<file path="src/rtl/rv32m_muldiv_unit.sv">
// Iterative RV32M multiply/divide: 33-cycle latency (accept, 32 iterations, DONE); fast path for div-by-zero/overflow.
// Backpressure: stall_o holds the front of the pipeline from the accept cycle through the last iteration.
module rv32m_muldiv_unit #(
    parameter int XLEN         = 32,
    parameter int FAST_SPECIAL = 1
) (
    input  logic            clk_i,
    input  logic            rst_i,
    input  logic            start_i,
    input  logic [2:0]      op_i,
    input  logic [XLEN-1:0] rs1_i,
    input  logic [XLEN-1:0] rs2_i,
    input  logic            kill_i,
    output logic            stall_o,
    output logic            busy_o,
    output logic            done_o,
    output logic [XLEN-1:0] result_o
);

    typedef enum logic [1:0] {IDLE, MUL, DIV, DONE} state_t;

    state_t      state, state_nxt;
    logic [4:0]  cnt;
    logic [2:0]  op_q;
    logic [63:0] acc, acc_nxt;
    logic [31:0] opb;
    logic        neg_res, neg_rem;

    logic        accept, sgn1, sgn2, neg1, neg2, div_zero, div_ovf, special;
    logic [31:0] mag1, mag2, special_res, final_res;
    logic [32:0] sum, rshift;
    logic [31:0] sub;
    logic        ge;
    logic [63:0] prod;
    logic [31:0] quo, rem;

    assign accept = start_i && !kill_i;

    always_comb begin
        sgn1        = (op_i == 3'd1) || (op_i == 3'd2) || (op_i == 3'd4) || (op_i == 3'd6);
        sgn2        = (op_i == 3'd1) || (op_i == 3'd4) || (op_i == 3'd6);
        neg1        = sgn1 && rs1_i[31];
        neg2        = sgn2 && rs2_i[31];
        mag1        = neg1 ? -rs1_i : rs1_i;
        mag2        = neg2 ? -rs2_i : rs2_i;
        div_zero    = (rs2_i == 32'd0);
        div_ovf     = (op_i == 3'd4 || op_i == 3'd6) && rs1_i == 32'h8000_0000 && rs2_i == 32'hFFFF_FFFF;
        special     = (FAST_SPECIAL != 0) && op_i[2] && (div_zero || div_ovf);
        special_res = op_i[1] ? (div_zero ? rs1_i : 32'd0) : (div_zero ? 32'hFFFF_FFFF : 32'h8000_0000);
    end

    // acc holds {hi, lo}: MUL keeps the multiplier in lo and shifts right; DIV keeps {remainder, dividend/quotient} and shifts left.
    always_comb begin
        sum     = {1'b0, acc[63:32]} + (acc[0] ? {1'b0, opb} : 33'd0);
        rshift  = {acc[63:32], acc[31]};
        ge      = rshift >= {1'b0, opb};
        sub     = rshift[31:0] - opb;
        acc_nxt = acc;
        if (op_q[2])
            acc_nxt = ge ? {sub, acc[30:0], 1'b1} : {rshift[31:0], acc[30:0], 1'b0};
        else
            acc_nxt = {sum, acc[31:1]};
        prod      = neg_res ? -acc_nxt : acc_nxt;
        quo       = neg_res ? -acc_nxt[31:0] : acc_nxt[31:0];
        rem       = neg_rem ? -acc_nxt[63:32] : acc_nxt[63:32];
        final_res = op_q[2] ? (op_q[1] ? rem : quo) : ((op_q == 3'd0) ? prod[31:0] : prod[63:32]);
    end

    always_ff @(posedge clk_i) begin
        if (rst_i)
            state <= IDLE;
        else
            state <= state_nxt;
    end

    always_comb begin
        state_nxt = state;
        case (state)
            IDLE: if (accept) state_nxt = special ? DONE : (op_i[2] ? DIV : MUL);
            MUL, DIV: begin
                if (kill_i)
                    state_nxt = IDLE;
                else if (cnt == 5'd31)
                    state_nxt = DONE;
            end
            default: state_nxt = IDLE;
        endcase
    end

    always_comb begin
        busy_o  = (state == MUL) || (state == DIV);
        done_o  = (state == DONE);
        stall_o = !rst_i && (((state == IDLE) && accept) || busy_o);
    end

    always_ff @(posedge clk_i) begin
        if (rst_i) begin
            cnt      <= 5'd0;
            op_q     <= 3'd0;
            acc      <= 64'd0;
            opb      <= 32'd0;
            neg_res  <= 1'b0;
            neg_rem  <= 1'b0;
            result_o <= '0;
        end else begin
            case (state)
                IDLE: begin
                    if (accept) begin
                        op_q    <= op_i;
                        acc     <= {32'd0, mag1};
                        opb     <= mag2;
                        cnt     <= 5'd0;
                        // A zero divisor yields all-ones quotient regardless of the dividend sign.
                        neg_res <= (neg1 ^ neg2) && !(op_i[2] && div_zero);
                        neg_rem <= neg1;
                        if (special)
                            result_o <= special_res;
                    end
                end
                MUL, DIV: begin
                    if (!kill_i) begin
                        acc <= acc_nxt;
                        cnt <= cnt + 5'd1;
                        if (cnt == 5'd31)
                            result_o <= final_res;
                    end
                end
                default: ;
            endcase
        end
    end

endmodule

</file>
<file path="config.mk">
export PLATFORM = ihp-sg13g2
export DESIGN_NAME = rv32m_muldiv_unit
export DESIGN_NICKNAME = d
export VERILOG_FILES = /design/src/rtl/rv32m_muldiv_unit.sv
export SDC_FILE = /design/constraint.sdc
export NUM_CORES = 1
export LEC_CHECK = 0
export BUFFER_PORTS_ARGS = -buffer_cell sg13g2_buf_2
export CAP_MARGIN = 10
export CORE_MARGIN = 24
export CORE_UTILIZATION = 53
export DETAILED_ROUTE_END_ITERATION = 7
export GPL_ROUTABILITY_DRIVEN = 0
export GPL_TIMING_DRIVEN = 0
export PLACE_DENSITY_LB_ADDON = 0.15
export SLEW_MARGIN = 20
export SYNTH_ARGS = -nofsm -noshare
export SYNTH_HDL_FRONTEND = slang
export SYNTH_SLANG_ARGS = --single-unit
</file>
<file path="constraint.sdc">
create_clock -name clk_i -period 3.5 [get_ports clk_i]
set_clock_uncertainty 0.2 [all_clocks]
set_input_delay 0.175 -clock clk_i [delete_from_list [all_inputs] [get_ports clk_i]]
set_output_delay 0.175 -clock clk_i [all_outputs]
set_load 0.1 [all_outputs]
</file>
==> results.cfg, run 1 <==
[yosys]
netlist.area_leader.share_pct = 20.2
syn-cell-area_um2 = 34000
synth_warnings = 1
synth_area_per_cell_um2 = 11.6
synth_seq_area_share_pct = 20.2
synthFlopType = dfrbpq_1
netlist_instances = 2923
yosys-top-cells-area = dfrbpq_1, o21ai_1, nor2_1, buf_1, xnor2_1
ys_ff_latch = 140
synth_cell_types = 37
yosys.area.top_type = dfrbpq_1

[critical_path]
start_kind = flop
cp.required_ns = 3.55
critPathArrivalTime_ns = 3.96
critical_path.max_stage_delay_ns = 0.22
cp-end-kind = flop
crit_path_frequent_cell = buf_2
crit_fanout = 4
path_class = flop to flop
critical_path.slowest_cell = or4_1

[layout]
layout_common_cells = buf_1, nor2_1, o21ai_1, nand2_1, a21oi_1
fillers = 3229
areaGrowthSynthToFinish_pct = 28.0
diodes = 0
regArea_um2 = 6870
drive_gt1_share_pct = 13.0
final_common_cell = buf_1
fin_area_um2 = 43500
multi_input_area_um2 = 23300
fin_cells = 3691
fin_nets = 3752

[clocking]
numCtsBuffers = 49
htree_levels = 5
path_clk_slew_ns = 0.03
clkSinkCount = 140
clock_path_buffers = 3
cts_tree = done
clock_latency_ns = 0.39
cts_root_buf = buf_8

[place]
hpwl_um = 97500
dp_slack_ns = -2.42
portBuffers = 72
dpl.cell_count = 3320
place_area_um2 = 37000

[grt]
antenna_found_initial = 0
grt_usage_pct = 17.6
grt_pass1_vias = 23500
grt_pass1_wl_um = 179000
grt_max_degree = 17
grt_overflow = 0

[pwr]
ir_worst_vdd_mv = 5.85
p_leak_nw = 1510
p_total_mw = 6.97
power.density_nw_per_um2 = 160

[floorplanning]
die_area_um2 = 90800
tap_cells = 0
start_util_pct = 53.9
die_h_um = 301
core_um2 = 63100
fp.dieW_um = 301
num_rows = 66
ios = 106

[timing]
finalCritPeriodShare_pct = 112
worstMarginPinSlew_ns = 0.445
rsz0062_at_grt = yes
maxSlewViolCount = 0
clock.fmax_mhz = 256
drv_fanout = 1
final-setup-viol-count = 32
layout_setup_ws_ns = -0.413
final_hold_viol_count = 0
relSlewSlack_pct = 82.3
fin_crit_ns = 3.91

[routing]
drt_iter0_markers = 3086
avgViaCountPerCell = 6.96
routedWlPerCell_um = 33.9
vias = 25700
wl_um = 125000
first_pass_iters = 7
drc = 0
ant_nets = 0

[run]
drv_cap = 0

[status]
violations = fanout limit, setup timing
status = finished with violations

[min_path]
hold_path_class = primary input to flop
stage by stage:
step                      utilization (%)  setup TNS, ns  hold WS [ns]
final                                69.0          -8.54        0.0407
after global routing                 69.0         -13.16       0.00406
after CTS                            67.5          -2.08       0.00693
after detailed placement             58.6        -105.05        0.0772
after global placement               56.5         -18.23        0.0759
after floorplan                         -              0        0.0893
kinds of logic (layout without fill, tap and decap cells):
logic type,Yosys count,after routing,synth area share [%]
AND/OR/NAND/NOR,1283,1283,33.7
AO/OA/AOI/OAI,694,694,21.1
buffers and inverters,526,1155,12.5
XOR/XNOR,227,227,9.69
flip-flops,140,140,20.2
multiplexers,52,52,2.78
other,1,140,0.0214
power breakdown:
group          switching, mW  internal [mW]  total [mW]
clock                  0.669           1.37        2.04
sequential            0.0442           2.30        2.35
combinational           1.53           1.05        2.58
worst max-delay path: cells and delay by family, from the launching register on:
family	cells	cell delay, ns
buffers and inverters	13	1.35
xor gates and xnor gates	1	0.16
and+or+nand+nor	7	0.99
AOI/OAI and AO/OA	7	0.86
DFF	1	0.21
routing by layer:
layer,track usage [%],routed length (µm),vias up
Metal2,38.6,48500,11500
Metal4,3.21,18400,238
Metal1,-,-,11500
Metal3,28.2,54300,2472
Metal5,1.35,3990,-
cells in the mapped netlist, types with 9 or more instances:
| library cell | count |
|---|---|
| a21o_1 | 50 |
| xor2_1 | 78 |
| xnor2_1 | 149 |
| nand2b_1 | 83 |
| nor3_1 | 121 |
| or3_1 | 19 |
| dfrbpq_1 | 140 |
| nand3b_1 | 14 |
| nand3_1 | 113 |
| nor4_2 | 9 |
| nand2_1 | 243 |
| o21ai_1 | 262 |
| nor2b_1 | 67 |
| or4_1 | 26 |
| inv_1 | 94 |
| a21oi_1 | 216 |
| nor4_1 | 32 |
| or2_1 | 42 |
| buf_8 | 9 |
| and4_1 | 31 |
| and2_1 | 87 |
| a22oi_1 | 55 |
| buf_1 | 300 |
| nand4_1 | 49 |
| buf_2 | 86 |
| mux2_1 | 52 |
| buf_4 | 36 |
| a221oi_1 | 106 |
| and3_1 | 22 |
| nor2_1 | 314 |
flip-flops by register name, summed over array words and instances, names as in the netlist:
signal and cells:
acc 64, opb 32, result_o 32, cnt 5, op_q 3, state 2, neg_rem 1, neg_res 1
worst paths after layout:
path / startpoint / to / slack, ns / cells after the start
setup / recovery: opb[9] / result_o[28] / -0.41 / 28
hold / removal: rs2_i[24] / opb[24] / 0.04 / 4
setup reg to reg: opb[9] / result_o[28] / -0.41 / 28
hold reg to reg: result_o[16] / result_o[16] / 0.08 / 2
layout make-up:
cell class | instances | area share (%)
multi-input cells | 2256 | 53.6
flip-flops and latches | 140 | 15.8
repair buffers | 603 | 14.6
plain buffers | 397 | 8.82
clock buffers | 49 | 3.46
tie cells | 140 | 2.33
inverters | 94 | 1.20
clock inverters | 12 | 0.150
timing repair:
action	CTS	global route
hold buffers	65	1
resized for setup	246	95
cloned	0	0
endpoints found under the setup margin	69	34
setup buffers	228	78
hold endpoints to repair	76	1
pin swaps	124	131
Note: power is estimated with default switching activity, not from simulation.
==> run 2, diff against run 1 <==
==> constraint.sdc (replaced) <==
create_clock -name clk_i -period 3.8 [get_ports clk_i]
set_clock_uncertainty 0.2 [all_clocks]
set_input_delay 0.19 -clock clk_i [delete_from_list [all_inputs] [get_ports clk_i]]
set_output_delay 0.19 -clock clk_i [all_outputs]
set_load 0.1 [all_outputs]
==> results.cfg, run 2 (synthesized netlist as in run 1, its figures left out) <==
[clocking]
cts_root_buf = buf_8
path_clk_slew_ns = 0.03
numCtsBuffers = 49
clkSinkCount = 140
cts_tree = done
clock_path_buffers = 3
clock_latency_ns = 0.40
htree_levels = 5

[critical_path]
critical_path.slowest_cell = nand3_1
critical_path.max_stage_delay_ns = 0.31
cp-end-kind = flop
crit_fanout = 8
path_class = flop to flop
cp.required_ns = 3.84
critPathArrivalTime_ns = 3.90
start_kind = flop
crit_path_frequent_cell = nand3_1

[grt]
grt_max_degree = 17
grt_pass1_vias = 23200
grt_usage_pct = 17.2
antenna_found_initial = 0
grt_overflow = 0
grt_pass1_wl_um = 175000

[routing]
drt_iter0_markers = 2761
avgViaCountPerCell = 6.94
vias = 25100
wl_um = 122000
routedWlPerCell_um = 33.8
ant_nets = 0
drc = 0
first_pass_iters = 6

[layout]
fin_area_um2 = 42200
fillers = 3398
fin_cells = 3619
final_common_cell = buf_1
diodes = 0
layout_common_cells = buf_1, nor2_1, o21ai_1, nand2_1, a21oi_1
top_regs = acc x64, opb x32, result_o x32
largest-register = acc
largest_reg_flops = 64
fin_nets = 3680
areaGrowthSynthToFinish_pct = 24.1
drive_gt1_share_pct = 11.7

[min_path]
hold_path_class = primary input to flop

[place]
portBuffers = 72
place_area_um2 = 37000
hpwl_um = 97500
dpl.cell_count = 3320

[floorplanning]
start_util_pct = 53.9
fp.dieW_um = 301
core_um2 = 63100
die_h_um = 301
num_rows = 66
ios = 106
tap_cells = 0
die_area_um2 = 90800

[run]
drv_cap = 0

[status]
violations = fanout limit, setup timing
status = finished with violations

[pwr]
ir_worst_vdd_mv = 5.43
p_leak_nw = 1550
power.density_nw_per_um2 = 148

[timing]
fin_crit_ns = 3.86
rsz0062_at_grt = yes
clock.fmax_mhz = 259
finalCritPeriodShare_pct = 102
relSlewSlack_pct = 83.9
fin_hold_ws_ns = 0.0540
fin_setup_tns_ns = -0.113
worstMarginPinSlew_ns = 0.403
final-setup-viol-count = 3
final_hold_viol_count = 0
maxSlewViolCount = 0
layout_setup_ws_ns = -0.0571
drv_fanout = 1
-- run 2: cell count changes in the layout (fill, tap and decap cells not counted), moves of 5 or more --
cell / before / now
buf_1: 629 / 570
buf_16: 41 / 25
a21oi_1: 191 / 206
a21oi_2: 30 / 15
buf_2: 185 / 193
buf_4: 54 / 49
nor2_1: 306 / 311
nor2_2: 9 / 4
nor3_1: 110 / 115
nor3_2: 17 / 12
-- run 2: worst paths after layout --
kind,from,end,cells past startpoint,slack [ns]
hold / removal,rs2_i[17],opb[17],4,0.05
hold reg to reg,result_o[16],result_o[16],2,0.08
setup / recovery,opb[9],result_o[22],26,-0.06
setup reg to reg,opb[9],result_o[22],26,-0.06
-- run 2: stage by stage --
| stage | worst slack (ns) | power [mW] | util [%] |
|---|---|---|---|
| after floorplan | 0.668 | 3.43 | - |
| after global placement | -0.434 | 3.92 | 56.5 |
| after detailed placement | -2.12 | 4.05 | 58.6 |
| after CTS | 0.000725 | 6.07 | 65.3 |
| after global routing | -0.227 | 6.46 | 66.8 |
| final | -0.0571 | 6.26 | 66.8 |
-- run 2: final cells by class --
type	count	area, µm²	share of cell area, %
inverters	94	515	1.22
flip-flops and latches	140	6870	16.3
tie cells	140	1020	2.41
plain buffers	412	3790	8.98
repair buffers	516	5260	12.5
multi-input cells	2256	23200	54.9
clock inverters	12	65.3	0.155
clock buffers	49	1500	3.57
-- run 2: critical path, delay by kind of cell, from the launching register on --
family,cells,cell delay [ns]
flip-flops,1,0.18
AND/OR/NAND/NOR,10,1.52
XOR/XNOR,1,0.16
AO/OA/AOI/OAI,4,0.53
buffers and inverters,11,1.09
-- run 2: power breakdown --
group          switching, mW  total [mW]  internal (mW)
sequential            0.0347        2.16           2.12
combinational           1.37        2.23          0.857
clock                  0.616        1.88           1.26
total                   2.02        6.26           4.24
-- run 2: what timing repair did --
| item | in CTS | in global routing |
|---|---|---|
| gates resized for setup | 136 | 103 |
| setup buffers | 131 | 84 |
| hold endpoints to repair | 75 | 2 |
| hold buffers | 64 | 2 |
| endpoints found under the setup margin | 63 | 32 |
| pin swaps | 44 | 96 |
-- run 2: layer usage --
layer	global-route usage [%]	wire [µm]	share of wire (%)
Metal2	38.0	48200	39
Metal3	28.0	53900	44
Metal4	2.43	16400	13
Metal5	1.28	3610	3.0
==> run 3, diff against run 2 <==
--- a/config.mk
+++ b/config.mk
@@ -5,6 +5,7 @@
 export SDC_FILE = /design/constraint.sdc
 export NUM_CORES = 1
 export LEC_CHECK = 0
+export ABC_CLOCK_PERIOD_IN_PS = 4000
 export BUFFER_PORTS_ARGS = -buffer_cell sg13g2_buf_2
 export CAP_MARGIN = 10
 export CORE_MARGIN = 24
@@ -13,6 +14,7 @@
 export GPL_ROUTABILITY_DRIVEN = 0
 export GPL_TIMING_DRIVEN = 0
 export PLACE_DENSITY_LB_ADDON = 0.15
+export SKIP_CTS_REPAIR_TIMING = 1
 export SLEW_MARGIN = 20
 export SYNTH_ARGS = -nofsm -noshare
 export SYNTH_HDL_FRONTEND = slang
==> constraint.sdc (replaced) <==
create_clock -name clk_i -period 4 [get_ports clk_i]
set_clock_uncertainty 0.2 [all_clocks]
set_input_delay 0.2 -clock clk_i [delete_from_list [all_inputs] [get_ports clk_i]]
set_output_delay 0.2 -clock clk_i [all_outputs]
set_load 0.1 [all_outputs]
==> results.cfg, run 3 (synthesized netlist as in run 1, its figures left out) <==
[pwr]
intPower_mw = 3.97
switching_share_pct = 32.2
ir_worst_vdd_mv = 5.14
pwr-share-comb_pct = 34.6
switchingPower_mw = 1.88
seq_power_share_pct = 34.9
p_leak_nw = 1610
pwr-share-clk_pct = 30.5
power.density_nw_per_um2 = 144

[routing]
routedWlPerCell_um = 33.9
ant_nets = 0
first_pass_iters = 5
avgViaCountPerCell = 6.99
vias = 24500
drt_iter0_markers = 2726
drc = 0
wl_um = 119000

[clocking]
path_clk_slew_ns = 0.03
clkSinkCount = 140
cts_root_buf = buf_8
clock_path_buffers = 3
htree_levels = 5
cts_tree = done
clock_latency_ns = 0.39
numCtsBuffers = 49

[timing]
final-setup-viol-count = 7
fin_setup_tns_ns = -0.382
final_hold_viol_count = 0
clock.fmax_mhz = 239
fin_crit_ns = 4.18
maxSlewViolCount = 0
fin_hold_ws_ns = 0.0268
finalCritPeriodShare_pct = 104
worstMarginPinSlew_ns = 0.414
layout_setup_ws_ns = -0.179
relSlewSlack_pct = 83.5
rsz0062_at_grt = yes
drv_fanout = 1

[critical_path]
crit_fanout = 8
critPathArrivalTime_ns = 4.21
cp-end-kind = flop
cp.required_ns = 4.04
path_class = flop to flop
start_kind = flop
rr_worst_depth = 26

[layout]
drive_gt1_share_pct = 10.4
largest_reg_flops = 64
fin_area_um2 = 40700
postLayoutCoreUtil_pct = 64.5
final_common_cell = buf_1
fin_nets = 3563
diodes = 0
top_regs = acc x64, opb x32, result_o x32
fin_cells = 3502
largest-register = acc
layout_common_cells = buf_1, nor2_1, o21ai_1, nand2_1, a21oi_1
areaGrowthSynthToFinish_pct = 19.7

[floorplanning]
die_area_um2 = 90800
core_um2 = 63100
tap_cells = 0
die_h_um = 301
ios = 106
num_rows = 66
start_util_pct = 53.9
fp.dieW_um = 301

[grt]
grt_pass1_vias = 22200
grt_pass1_wl_um = 169000
antenna_found_initial = 0
grt_max_degree = 17
grt_overflow = 0
grt_usage_pct = 16.6

[place]
portBuffers = 72
place_area_um2 = 37000
dpl.cell_count = 3320
hpwl_um = 97500

[status]
violations = fanout limit, setup timing
status = finished with violations

[min_path]
whs_path_depth = 4
hold_path_class = primary input to flop

[run]
drv_cap = 0
run 3: cell count changes in the layout (fill, tap and decap cells not counted), sizes merged:
cell         previous run  this run
buf                   911       808
dlygate4sd3            66        52
run 3: per-layer routing:
| layer | up-vias | track usage, % | routed length (µm) | part of all wire, % |
|---|---|---|---|---|
| Metal5 | - | 1.55 | 3800 | 3.2 |
| Metal4 | 220 | 1.91 | 14600 | 12 |
| Metal3 | 2060 | 27.3 | 53000 | 45 |
| Metal2 | 11100 | 36.3 | 47400 | 40 |
| Metal1 | 11100 | - | - | - |
run 3: worst max-delay path: stages, from the launching register on:
cell and delay, ns:
dfrbpq_1 0.18, buf_8 0.08, nand2b_2 0.11, a221oi_1 0.20
buf_4 0.16, o21ai_1 0.08, buf_4 0.10, and4_1 0.11
buf_8 0.09, o21ai_1 0.21, nand3_1 0.20, buf_8 0.13
buf_2 0.12, a221oi_1 0.20, buf_2 0.16, nand3b_1 0.10
buf_4 0.11, or4_1 0.21, buf_4 0.10, nor3_2 0.13
buf_1 0.10, nand3_1 0.08, buf_4 0.10, and3_1 0.08
o21ai_1 0.12, nand3_1 0.30, a221oi_1 0.23
run 3: worst paths after layout:
check             slack (ns)            to          from
setup / recovery       -0.18  result_o[22]       acc[31]
hold / removal          0.03       opb[11]     rs2_i[11]
setup reg to reg       -0.18  result_o[22]       acc[31]
hold reg to reg         0.08  result_o[16]  result_o[16]
run 3: through the flow:
| step | power, mW | setup WS [ns] |
|---|---|---|
| final | 5.86 | -0.179 |
| after global routing | 6.05 | -0.252 |
| after CTS | 5.62 | -1.93 |
| after detailed placement | 3.85 | -1.92 |
| after global placement | 3.72 | -0.234 |
| after floorplan | 3.26 | 0.868 |
run 3: layout make-up:
cell class	count	area (µm²)
Clock buffer	49	1500
Clock inverter	12	65.3
Tie cell	140	1020
Inverter	94	513
Sequential cell	140	6860
Fill cell	3512	22400
Buffer	427	3850
Timing Repair Buffer	384	3880
Multi-Input combinational cell	2256	23000
run 3: power groups by stage:
stage	clock network (mW)	logic (mW)	registers [mW]
after global placement	0	1.66	2.06
after global routing	1.86	2.14	2.05
after floorplan	0	1.17	2.09
after CTS	1.78	1.80	2.04
after detailed placement	0	1.79	2.06
final	1.79	2.03	2.05
